===== src/rtl/i2c_bus_arbiter_if.sv =====
// Bundle of requester, read-return and I2C-master-side signals around the arbiter.
// Ports: two requester command/read channels plus the shared master command/read channel.
// Modports: master = arbiter view (drives o_*), slave = environment view (drives i_*).
interface i2c_bus_arbiter_if #(
   parameter int p_cmd_width = 8
);
   // requester 0 (OV7670 config)
   logic                   i_req0_valid;
   logic [p_cmd_width-1:0] i_req0_cmd;
   logic [7:0]             i_req0_wr_data;
   logic                   i_req0_last;
   logic                   o_req0_ready;
   logic                   o_req0_rd_valid;
   logic                   i_req0_rd_ready;
   // requester 1 (MLX90640)
   logic                   i_req1_valid;
   logic [p_cmd_width-1:0] i_req1_cmd;
   logic [7:0]             i_req1_wr_data;
   logic                   i_req1_last;
   logic                   o_req1_ready;
   logic                   o_req1_rd_valid;
   logic                   i_req1_rd_ready;
   // shared read data towards requesters
   logic [7:0]             o_rd_data;
   // I2C master engine side
   logic                   o_cmd_valid;
   logic [p_cmd_width-1:0] o_cmd_data;
   logic [7:0]             o_wr_data;
   logic                   i_cmd_ready;
   logic                   i_rd_valid;
   logic [7:0]             i_rd_data;
   logic                   o_rd_ready;
   logic                   i_master_busy;

   modport master (
      input  i_req0_valid, i_req0_cmd, i_req0_wr_data, i_req0_last, i_req0_rd_ready,
      input  i_req1_valid, i_req1_cmd, i_req1_wr_data, i_req1_last, i_req1_rd_ready,
      input  i_cmd_ready, i_rd_valid, i_rd_data, i_master_busy,
      output o_req0_ready, o_req0_rd_valid, o_req1_ready, o_req1_rd_valid, o_rd_data,
      output o_cmd_valid, o_cmd_data, o_wr_data, o_rd_ready
   );

   modport slave (
      output i_req0_valid, i_req0_cmd, i_req0_wr_data, i_req0_last, i_req0_rd_ready,
      output i_req1_valid, i_req1_cmd, i_req1_wr_data, i_req1_last, i_req1_rd_ready,
      output i_cmd_ready, i_rd_valid, i_rd_data, i_master_busy,
      input  o_req0_ready, o_req0_rd_valid, o_req1_ready, o_req1_rd_valid, o_rd_data,
      input  o_cmd_valid, o_cmd_data, o_wr_data, o_rd_ready
   );
endinterface


===== src/rtl/i2c_bus_arbiter.sv =====
// Two-requester I2C bus arbiter: whole transactions granted, round-robin on ties.
// Latency: grant registered, one cycle after request; commands then pass combinationally.
// Backpressure: owner ready follows i_cmd_ready; non-owners held off until release.
// Ports: i_clk, i_rst_n (async active-low), bus (i2c_bus_arbiter_if.master),
//        o_grant (one-hot owner), o_timeout (one-cycle pulse).
// Optional: define I2C_ARB_TIMEOUT_EN to force release of an owner silent for
//           p_timeout_cycles cycles; otherwise ownership is held indefinitely.
module i2c_bus_arbiter #(
   parameter int p_cmd_width      = 8,
   parameter int p_timeout_cycles = 1000000
) (
   input  logic              i_clk,
   input  logic              i_rst_n,
   i2c_bus_arbiter_if.master bus,
   output logic [1:0]        o_grant,
   output logic              o_timeout
);

   typedef enum logic [1:0] {IDLE, OWN0, OWN1, DRAIN} t_state;

   t_state                 state_q, state_d;
   logic [1:0]             grant_q, grant_d;
   logic                   last_served_q;
   logic                   rd_owner_q;
   logic                   own_hs;
   logic                   to_expire;
   logic                   cmd_valid;
   logic [p_cmd_width-1:0] cmd_data;
   logic [7:0]             wr_data;
   logic                   req0_ready, req1_ready;
   logic                   in_idle;

   // handshake of the current owner; kept outside the FSM block so the
   // timeout logic can use it without a combinational feedback path
   assign own_hs = ((state_q == OWN0) && bus.i_req0_valid && bus.i_cmd_ready) ||
                   ((state_q == OWN1) && bus.i_req1_valid && bus.i_cmd_ready);

   always_comb begin
      state_d    = state_q;
      cmd_valid  = 1'b0;
      cmd_data   = '0;
      wr_data    = '0;
      req0_ready = 1'b0;
      req1_ready = 1'b0;
      case (state_q)
         IDLE: begin
            // on a tie the requester not served last wins
            if (bus.i_req0_valid && (!bus.i_req1_valid || last_served_q))
               state_d = OWN0;
            else if (bus.i_req1_valid)
               state_d = OWN1;
         end
         OWN0: begin
            cmd_valid  = bus.i_req0_valid;
            cmd_data   = bus.i_req0_cmd;
            wr_data    = bus.i_req0_wr_data;
            req0_ready = bus.i_cmd_ready;
            if ((own_hs && bus.i_req0_last) || to_expire)
               state_d = DRAIN;
         end
         OWN1: begin
            cmd_valid  = bus.i_req1_valid;
            cmd_data   = bus.i_req1_cmd;
            wr_data    = bus.i_req1_wr_data;
            req1_ready = bus.i_cmd_ready;
            if ((own_hs && bus.i_req1_last) || to_expire)
               state_d = DRAIN;
         end
         DRAIN: begin
            // wait for the master to finish the stop condition
            if (!bus.i_master_busy)
               state_d = IDLE;
         end
         default: state_d = IDLE;
      endcase
   end

   always_comb begin
      grant_d = 2'b00;
      case (state_d)
         OWN0:    grant_d = 2'b01;
         OWN1:    grant_d = 2'b10;
         DRAIN:   grant_d = grant_q;
         default: grant_d = 2'b00;
      endcase
   end

   always_ff @(posedge i_clk or negedge i_rst_n) begin
      if (!i_rst_n) begin
         state_q       <= IDLE;
         grant_q       <= 2'b00;
         last_served_q <= 1'b1;
         rd_owner_q    <= 1'b0;
      end else begin
         state_q <= state_d;
         grant_q <= grant_d;
         if (state_q == IDLE && state_d == OWN0)
            rd_owner_q <= 1'b0;
         else if (state_q == IDLE && state_d == OWN1)
            rd_owner_q <= 1'b1;
         // rd_owner still names the owner being released
         if (state_q == DRAIN && state_d == IDLE)
            last_served_q <= rd_owner_q;
      end
   end

`ifdef I2C_ARB_TIMEOUT_EN
   localparam int lp_cnt_w = (p_timeout_cycles > 1) ? $clog2(p_timeout_cycles + 1) : 1;

   logic [lp_cnt_w-1:0] to_cnt_q;
   logic                timeout_q;
   logic                owning;

   assign owning    = (state_q == OWN0) || (state_q == OWN1);
   // fires on the p_timeout_cycles-th consecutive silent owner cycle
   assign to_expire = owning && !own_hs &&
                      (to_cnt_q == lp_cnt_w'(p_timeout_cycles - 1));
   assign o_timeout = timeout_q;

   always_ff @(posedge i_clk or negedge i_rst_n) begin
      if (!i_rst_n) begin
         to_cnt_q  <= '0;
         timeout_q <= 1'b0;
      end else begin
         // counter is zero outside ownership, so every grant starts from zero
         if (!owning || own_hs)
            to_cnt_q <= '0;
         else
            to_cnt_q <= to_cnt_q + lp_cnt_w'(1);
         timeout_q <= to_expire;
      end
   end
`else
   assign to_expire = 1'b0;
   assign o_timeout = 1'b0;
`endif

   assign in_idle = (state_q == IDLE);

   assign bus.o_cmd_valid  = cmd_valid;
   assign bus.o_cmd_data   = cmd_data;
   assign bus.o_wr_data    = wr_data;
   assign bus.o_req0_ready = req0_ready;
   assign bus.o_req1_ready = req1_ready;

   // read return: routed to the last granted owner; discarded while idle so
   // the master never stalls on an orphaned beat
   assign bus.o_rd_data       = bus.i_rd_data;
   assign bus.o_req0_rd_valid = bus.i_rd_valid && !in_idle && !rd_owner_q;
   assign bus.o_req1_rd_valid = bus.i_rd_valid && !in_idle && rd_owner_q;
   assign bus.o_rd_ready      = in_idle ? 1'b1 :
                                (rd_owner_q ? bus.i_req1_rd_ready : bus.i_req0_rd_ready);

   assign o_grant = grant_q;

endmodule


===== src/flat_wrapper.sv =====
// flat-port wrapper written by rule: the top's interface ports become plain ports
module i2c_bus_arbiter_flat 
#(
   parameter int p_cmd_width      = 8,
   parameter int p_timeout_cycles = 1000000
)
  (i_clk, i_rst_n, o_grant, o_timeout, bus_i_req0_valid, bus_i_req0_cmd, bus_i_req0_wr_data, bus_i_req0_last, bus_i_req0_rd_ready, bus_i_req1_valid, bus_i_req1_cmd, bus_i_req1_wr_data, bus_i_req1_last, bus_i_req1_rd_ready, bus_i_cmd_ready, bus_i_rd_valid, bus_i_rd_data, bus_i_master_busy, bus_o_req0_ready, bus_o_req0_rd_valid, bus_o_req1_ready, bus_o_req1_rd_valid, bus_o_rd_data, bus_o_cmd_valid, bus_o_cmd_data, bus_o_wr_data, bus_o_rd_ready);
  i2c_bus_arbiter_if #(.p_cmd_width(p_cmd_width)) bus_i ();
  input  logic i_clk;
  input  logic i_rst_n;
  output logic [1:0] o_grant;
  output logic o_timeout;
  input wire logic [$bits(bus_i.i_req0_valid)-1:0] bus_i_req0_valid;
  input wire logic [$bits(bus_i.i_req0_cmd)-1:0] bus_i_req0_cmd;
  input wire logic [$bits(bus_i.i_req0_wr_data)-1:0] bus_i_req0_wr_data;
  input wire logic [$bits(bus_i.i_req0_last)-1:0] bus_i_req0_last;
  input wire logic [$bits(bus_i.i_req0_rd_ready)-1:0] bus_i_req0_rd_ready;
  input wire logic [$bits(bus_i.i_req1_valid)-1:0] bus_i_req1_valid;
  input wire logic [$bits(bus_i.i_req1_cmd)-1:0] bus_i_req1_cmd;
  input wire logic [$bits(bus_i.i_req1_wr_data)-1:0] bus_i_req1_wr_data;
  input wire logic [$bits(bus_i.i_req1_last)-1:0] bus_i_req1_last;
  input wire logic [$bits(bus_i.i_req1_rd_ready)-1:0] bus_i_req1_rd_ready;
  input wire logic [$bits(bus_i.i_cmd_ready)-1:0] bus_i_cmd_ready;
  input wire logic [$bits(bus_i.i_rd_valid)-1:0] bus_i_rd_valid;
  input wire logic [$bits(bus_i.i_rd_data)-1:0] bus_i_rd_data;
  input wire logic [$bits(bus_i.i_master_busy)-1:0] bus_i_master_busy;
  output wire logic [$bits(bus_i.o_req0_ready)-1:0] bus_o_req0_ready;
  output wire logic [$bits(bus_i.o_req0_rd_valid)-1:0] bus_o_req0_rd_valid;
  output wire logic [$bits(bus_i.o_req1_ready)-1:0] bus_o_req1_ready;
  output wire logic [$bits(bus_i.o_req1_rd_valid)-1:0] bus_o_req1_rd_valid;
  output wire logic [$bits(bus_i.o_rd_data)-1:0] bus_o_rd_data;
  output wire logic [$bits(bus_i.o_cmd_valid)-1:0] bus_o_cmd_valid;
  output wire logic [$bits(bus_i.o_cmd_data)-1:0] bus_o_cmd_data;
  output wire logic [$bits(bus_i.o_wr_data)-1:0] bus_o_wr_data;
  output wire logic [$bits(bus_i.o_rd_ready)-1:0] bus_o_rd_ready;
  assign bus_i.i_req0_valid = bus_i_req0_valid;
  assign bus_i.i_req0_cmd = bus_i_req0_cmd;
  assign bus_i.i_req0_wr_data = bus_i_req0_wr_data;
  assign bus_i.i_req0_last = bus_i_req0_last;
  assign bus_i.i_req0_rd_ready = bus_i_req0_rd_ready;
  assign bus_i.i_req1_valid = bus_i_req1_valid;
  assign bus_i.i_req1_cmd = bus_i_req1_cmd;
  assign bus_i.i_req1_wr_data = bus_i_req1_wr_data;
  assign bus_i.i_req1_last = bus_i_req1_last;
  assign bus_i.i_req1_rd_ready = bus_i_req1_rd_ready;
  assign bus_i.i_cmd_ready = bus_i_cmd_ready;
  assign bus_i.i_rd_valid = bus_i_rd_valid;
  assign bus_i.i_rd_data = bus_i_rd_data;
  assign bus_i.i_master_busy = bus_i_master_busy;
  assign bus_o_req0_ready = bus_i.o_req0_ready;
  assign bus_o_req0_rd_valid = bus_i.o_req0_rd_valid;
  assign bus_o_req1_ready = bus_i.o_req1_ready;
  assign bus_o_req1_rd_valid = bus_i.o_req1_rd_valid;
  assign bus_o_rd_data = bus_i.o_rd_data;
  assign bus_o_cmd_valid = bus_i.o_cmd_valid;
  assign bus_o_cmd_data = bus_i.o_cmd_data;
  assign bus_o_wr_data = bus_i.o_wr_data;
  assign bus_o_rd_ready = bus_i.o_rd_ready;
  i2c_bus_arbiter #(.p_cmd_width(p_cmd_width), .p_timeout_cycles(p_timeout_cycles)) u_core (.i_clk(i_clk), .i_rst_n(i_rst_n), .bus(bus_i), .o_grant(o_grant), .o_timeout(o_timeout));
endmodule

===== config.mk =====
export PLATFORM = ihp-sg13g2
export DESIGN_NAME = i2c_bus_arbiter_flat
export DESIGN_NICKNAME = d
export VERILOG_FILES = /design/src/rtl/i2c_bus_arbiter_if.sv /design/src/rtl/i2c_bus_arbiter.sv /design/src/flat_wrapper.sv
export SDC_FILE = /design/constraint.sdc
export NUM_CORES = 1
export LEC_CHECK = 0
export ABC_AREA = 1
export BUFFER_PORTS_ARGS = -buffer_cell sg13g2_buf_2
export CORE_AREA = 18 18 81 84
export DETAILED_ROUTE_END_ITERATION = 8
export DIE_AREA = 0 0 99 102
export PLACE_DENSITY = 0.68
export SLEW_MARGIN = 15
export SYNTH_ARGS = -nofsm -noshare
export SYNTH_HDL_FRONTEND = slang
export SYNTH_SLANG_ARGS = --single-unit
export TNS_END_PERCENT = 10

===== constraint.sdc =====
create_clock -name i_clk -period 1.6 [get_ports i_clk]
set_input_delay 0.24 -clock i_clk [delete_from_list [all_inputs] [get_ports i_clk]]
set_output_delay 0.24 -clock i_clk [all_outputs]
set_load 0.05 [all_outputs]

# Word-level counts from Yosys, hierarchy flattened
# Cells that the tools add are included.
# word_totals
regBits,6
elab_cells,47
# classes
n_eq_ne,6
muxes,16
reduce_logical,21
# op_table
operator,count
8-bit case mux with 2 select lines,2
1-bit logical AND,13
2-bit two-way mux,5
2-bit == test (second input constant),4
2-bit case mux with 4 select lines,1
1-bit two-way mux,6
2-bit case mux with 3 select lines,1
2-bit by 1-bit == test with 1-bit output (second input constant),2
2-bit logical NOT,2
1-bit logical NOT,3
1-bit logical OR,2
1-bit case mux with 2 select lines,1
2-bit nonzero test,1

# Depth between registers and ports, before layout
# Gate-level depths: netlist of run 1.
# logic_depth
word_depth,11
depth_mapped,9
depth_no_buf,9

# Worst setup path before layout of run 1
# Ideal clock, no wire load.
# synth_timing
path_kind,register -> output
startpoint,reg u_core.state_q[1]
endpoint,out bus_o_cmd_data[5]
arrival_ns,0.945
required_ns,1.360
slack_ns,0.415
path_stages_with_launch,5
path_buffers,2
path_cell_list,dfrbpq_1 buf_8 nand2_2 buf_1 o21ai_1
# synth_via
elab_chain_cells,2
elab_cells_between_ends,3
# synth_rtl
element,line,rtl
from (decl),i2c_bus_arbiter.sv:21,"t_state state_q, state_d;"
from (signal assigned),i2c_bus_arbiter.sv:95,state_q <= state_d;
2-bit == test or 2-bit by 1-bit == test with 1-bit output (tied branches),i2c_bus_arbiter.sv:45,case (state_q)
8-bit case mux with 2 select lines *,i2c_bus_arbiter.sv:45,
to (decl),flat_wrapper.sv:33,output wire logic [$bits(bus_i.o_cmd_data)-1:0] bus_o_cmd_data;
# Every way passes the cells marked *; elsewhere a longest branch is shown, timed or not.

# Worst setup path in the final report of run 1
# layout_timing
startpoint,reg u_core.state_q[0]
endpoint,out bus_o_cmd_data[3]
# The elaborated chain is that of the path after synthesis.

==> results of run 1 <==
==> worst max-delay path: cells and delay by family, from the launching register on <==
family,cells,cell delay (ns)
compound gates,1,0.05
buf+inv,3,0.44
flops,1,0.22
simple gates,2,0.20
==> cell usage after synthesis, drive strengths merged <==
cell type and count:
inv 28, nand2 28, o21ai 19, buf 12
dfrbpq 6, nor2 6, nand3 4, nor3 4
a21oi 3, nor2b 2, nand4 1, tielo 1
==> cell usage in the layout (no fill, tap or decap) <==
cell and count:
nand3_1 4, inv_2 2, inv_1 26, buf_1 4, a21oi_1 3, buf_2 69
nand4_1 1, nor2b_1 2, nand2_1 23, dfrbpq_1 6, nor3_1 4, nor2_2 3
nor2_1 3, nand2_2 5, tielo 1, o21ai_1 19
==> flip-flops by register name, summed over array words and instances (netlist names) <==
name / flops
u_core.last_served_q: 1
u_core.rd_owner_q: 1
u_core.state_q: 2
u_core.o_grant: 2
==> metrics by stage <==
step / utilization (%) / hold WS (ns)
6_report: 42.13 / 0.2929
5_1_grt: 42.13 / 0.3179
4_1_cts: 42.13 / 0.2967
3_5_place_dp: 41.45 / 0.2851
3_3_place_gp: 41.45 / 0.2816
2_1_floorplan: - / 0.2715
==> power by group <==
part / switching, mW / internal (mW) / total, mW
clock: 0.0318 / 0.0367 / 0.0687
sequential: 0.0376 / 0.298 / 0.336
combinational: 0.704 / 0.270 / 0.974
==> kinds of logic (layout without fill, tap and decap cells) <==
family / Yosys count / count (layout)
compound gates: 22 / 22
buf+inv: 40 / 101
flops: 6 / 6
other cells: 1 / 1
simple gates: 45 / 45
==> how the worst min path moves through the flow <==
stage                                     from                   end  slack [ns]  depth (start not counted)
after floorplan           u_core.last_served_q  u_core.last_served_q        0.27                          2
after global placement       u_core.o_grant[0]     u_core.o_grant[0]        0.28                          2
after detailed placement     u_core.o_grant[0]     u_core.o_grant[0]        0.29                          2
after CTS                    u_core.o_grant[0]     u_core.o_grant[0]        0.30                          2
after global routing                   i_rst_n     u_core.state_q[1]        0.32                          1
final                        u_core.o_grant[0]     u_core.o_grant[0]        0.29                          2
==> routing by layer <==
metal / GRT usage [%] / wire length (microns)
Metal2: 12.93 / 2008
Metal3: 7.692 / 1706
Metal4: 0 / 63
Metal5: 0 / 0
==> cell type report <==
class	instances	area [sq um]
Sequential cell	6	293.9
Timing Repair Buffer	70	627.8
Clock buffer	3	27.22
Tie cell	1	7.258
Inverter	28	156.0
Multi-Input combinational cell	67	577.0
Fill cell	280	2321
==> flow_summary.ini, run 1 <==
[sta]
max_freq_mhz = 771.8
rsz0062_at_grt = no
skew_ns = 0.003661
finalSetupTns_ns = 0
drv_fanout = 0
hold_violations = 0
max_slew_margin_pct = 93.27
finalSetupViolations = 0
fin_crit_sh_pct = 80.98
tightest_slew_ns = 0.1687
slew_violations = 0
period_minus_slack_ns = 1.296
postLayoutSetupSlackWorst_ns = 0.3043

[logic_synthesis]
synth_warnings = 1
synth-xor-area-share_pct = 0
synth_cells = 114
synth_nets = 165
syn_area_per_cell_sq_um = 9.979
yosysSeqAreaShare_pct = 25.84
synth_largest_area_cell = dfrbpq_1
synth_top_area_share_pct = 25.84
syn-cell-area_sq_um = 1138
ys_types = 16
synth.area.top_cells = dfrbpq_1, o21ai_1, nand2_1, inv_1, buf_1
yosys.area_share.simple_pct = 33.17
synth_compound_area_share_pct = 17.54
synth_comb_area_leader = simple AND/OR/NAND/NOR gates
synthMuxAreaShare_pct = 0
ys_ff_latch = 6

[placed_design]
gp_congestion = 0.5028
placed_area_sq_um = 1662
dp.cells = 172
dp_hpwl_microns = 3410
portBuffers = 66
pre_cts_slack_ns = 0.4442

[clock_tree]
h-tree-depth = 1
cts_resized = 0
clockBufferDepth = 2
clk_pin_slew_ns = 0.03
cts_setup_buffers = 0
worstSkewPairLatency_ns = 0.14
hold_buffers = 0
cts-root-buf = buf_2
cts_tree = done
numClockSinks = 6
numCtsBuffers = 3

[floorplan]
io_pins = 84
rows = 17
taps = 0
coreArea_sq_um = 4010
die_x_microns = 99
dieArea_sq_um = 10100
start_util_pct = 28.37
dieHeight_microns = 102

[finish]
final_cells = 175
nets = 228
area_delta_synth_final_pct = 48.49
drive_above_1_share_pct = 45.14
antenna_cells = 0
final_area_sq_um = 1689

[setup_path]
reg2reg_depth = 8
worstPathRequired_ns = 1.36
cp_cell_sequence = inv_2 -> nor2_2 -> buf_1 -> nand2_1 -> o21ai_1 -> buf_2
crit_start = u_core.state_q[0]
timing.rr.start = u_core.state_q[0]
slowest_delay_ns = 0.22
crit_slowest_cell = dfrbpq_1
arrival_ns = 1.06
end_kind = output pin
rrSetupSlack_ns = 0.52
crit_path_start_kind = register
worstSetupEndpoint = bus_o_cmd_data[3]
rr_endpoint = u_core.o_grant[1]
path_max_fanout = 7
crit_type = register to output pin

[global_route]
grt_max_degree = 9
grt_first_pass_wirelength_microns = 5623
grt_pass1_vias = 798
grt_util_all_layers_pct = 5.027
grt_antenna_before_repair = 0
grt-ovfl-total = 0

[worst_hold_path]
min_path_type = register to register

[route]
vias = 850
finalWirelength_microns = 3778
via_per_inst = 4.857
routedWlPerCell_microns = 21.59
drc = 0
firstDrtPassIters = 4
drtAntennaViolNets = 0
drtIter0Drc = 32

[power_and_ir_drop]
cellPowerDensity_nw_per_um2 = 815.6
peakVddDrop_uv = 4745
p_leak_nw = 150.3
power_mw = 1.378

[status]
outcome = finished, final reports clean

[run]
cap_violations = 0
Note: power is estimated with default switching activity, not from simulation.
==> inputs of run 2 (changes only) <==
--- a/config.mk
+++ b/config.mk
@@ -10,7 +10,7 @@
 export CORE_AREA = 18 18 81 84
 export DETAILED_ROUTE_END_ITERATION = 8
 export DIE_AREA = 0 0 99 102
-export PLACE_DENSITY = 0.68
+export PLACE_DENSITY = 0.7
 export SLEW_MARGIN = 15
 export SYNTH_ARGS = -nofsm -noshare
 export SYNTH_HDL_FRONTEND = slang
==> constraint.sdc (replaced) <==
create_clock -name i_clk -period 1.1 [get_ports i_clk]
set_input_delay 0.165 -clock i_clk [delete_from_list [all_inputs] [get_ports i_clk]]
set_output_delay 0.165 -clock i_clk [all_outputs]
set_load 0.05 [all_outputs]
==> flow_summary.ini, run 2 (same netlist as run 1, synthesis figures left out) <==
[power_and_ir_drop]
power_mw = 2.212
p_leak_nw = 145.2
peakVddDrop_uv = 15220
cellPowerDensity_nw_per_um2 = 1207

[floorplan]
die_x_microns = 99
dieHeight_microns = 102
io_pins = 84
rows = 17
taps = 0
coreArea_sq_um = 4010
start_util_pct = 28.37
dieArea_sq_um = 10100

[status]
outcome = finished, final reports clean

[sta]
rsz0062_at_grt = yes
fin_crit_sh_pct = 95.50
slew_violations = 0
tightest_slew_ns = 0.1371
finalSetupViolations = 0
skew_ns = 0.004067
max_freq_mhz = 952.0
period_minus_slack_ns = 1.050
drv_fanout = 0
hold_violations = 0
max_slew_margin_pct = 94.53

[setup_path]
crit_type = register to output pin
rr_endpoint = u_core.o_grant[1]
reg2reg_depth = 8
crit_start = u_core.state_q[0]
worstSetupEndpoint = bus_o_wr_data[2]
crit_path_start_kind = register
timing.rr.start = u_core.state_q[1]
end_kind = output pin
rrSetupSlack_ns = 0.18
arrival_ns = 0.89
worstPathRequired_ns = 0.94
path_max_fanout = 8

[clock_tree]
numCtsBuffers = 3
clockBufferDepth = 2
h-tree-depth = 1
numClockSinks = 6
cts_tree = done
cts-root-buf = buf_2
clk_pin_slew_ns = 0.04
worstSkewPairLatency_ns = 0.15

[finish]
final_area_sq_um = 1833
mostFrequentLayoutCell = buf_2
drive_above_1_share_pct = 48.89
area_delta_synth_final_pct = 61.08
antenna_cells = 0
fill_cells = 272
multi_input_area_sq_um = 584.2
nets = 233
final_cell_mix = buf_2, inv_1, nand2_1
seqCellArea_sq_um = 297.6

[route]
finalWirelength_microns = 3824
routedWlPerCell_microns = 21.24
drtAntennaViolNets = 0
drc = 0
vias = 811
firstDrtPassIters = 2
drtIter0Drc = 23
via_per_inst = 4.506

[placed_design]
placed_area_sq_um = 1667
gp_congestion = 0.4813
portBuffers = 66
dp_hpwl_microns = 3299

[global_route]
grt_util_all_layers_pct = 4.829
grt_antenna_before_repair = 0
grt_max_degree = 9
grt-ovfl-total = 0
grt_pass1_vias = 746
grt_first_pass_wirelength_microns = 5313

[worst_hold_path]
min_path_type = primary input to asynchronous set/reset pin

[run]
cap_violations = 0
==> run 2: how the worst min path moves through the flow <==
stage          slack, ns              start              endpoint
5_1_grt             0.24            i_rst_n     u_core.o_grant[1]
3_3_place_gp        0.28  u_core.o_grant[0]     u_core.o_grant[0]
2_1_floorplan       0.26            i_rst_n  u_core.last_served_q
4_1_cts             0.24            i_rst_n     u_core.o_grant[1]
3_5_place_dp        0.29  u_core.o_grant[0]     u_core.o_grant[0]
6_report            0.24            i_rst_n     u_core.o_grant[1]
==> run 2: cell type report <==
class | instances | area share [%]
clock buffer | 3 | 1.485
inverter | 28 | 8.713
multi-input combinational | 67 | 31.88
sequential | 6 | 16.24
tie | 1 | 0.3960
timing repair buffer | 75 | 41.29
==> run 2: metal layers <==
metal   wire length, microns  track usage, %
Metal2                  1909           11.71
Metal3                  1910           7.841
Metal4                     5          0.1410
Metal5                     0               0
==> run 2: worst max-delay path, stage by stage (launching register included) <==
cell and delay [ns]:
dfrbpq_2 0.21, inv_4 0.04, nor2_2 0.11, buf_8 0.11, nand2_1 0.05, o21ai_1 0.05, buf_4 0.16
==> run 2: stage by stage <==
step                setup slack, ns  hold slack (ns)  cells  util [%]  setup TNS [ns]
global route               -0.02481           0.2407    180     45.70         -0.1375
finish                      0.04953           0.2387    180     45.70               0
detailed placement           0.1012           0.2872    172     41.58               0
floorplan                   0.02416           0.2620    114         -               0
global placement             0.1183           0.2792    172     41.58               0
CTS                        0.001022           0.2403    176     43.21               0
==> run 2: power breakdown <==
part / switching (mW) / internal, mW / total, mW
combinational: 1.06 / 0.560 / 1.62
sequential: 0.0499 / 0.440 / 0.490
clock: 0.0480 / 0.0535 / 0.102
total: 1.16 / 1.05 / 2.21
==> run 2: what timing repair did <==
action                     4_1_cts  5_1_grt
setup buffers                    1        4
setup endpoints to repair       15       16
pin swaps                        1        2
cloned                           0        0
gates resized for setup          7       14
hold buffers                     0        0
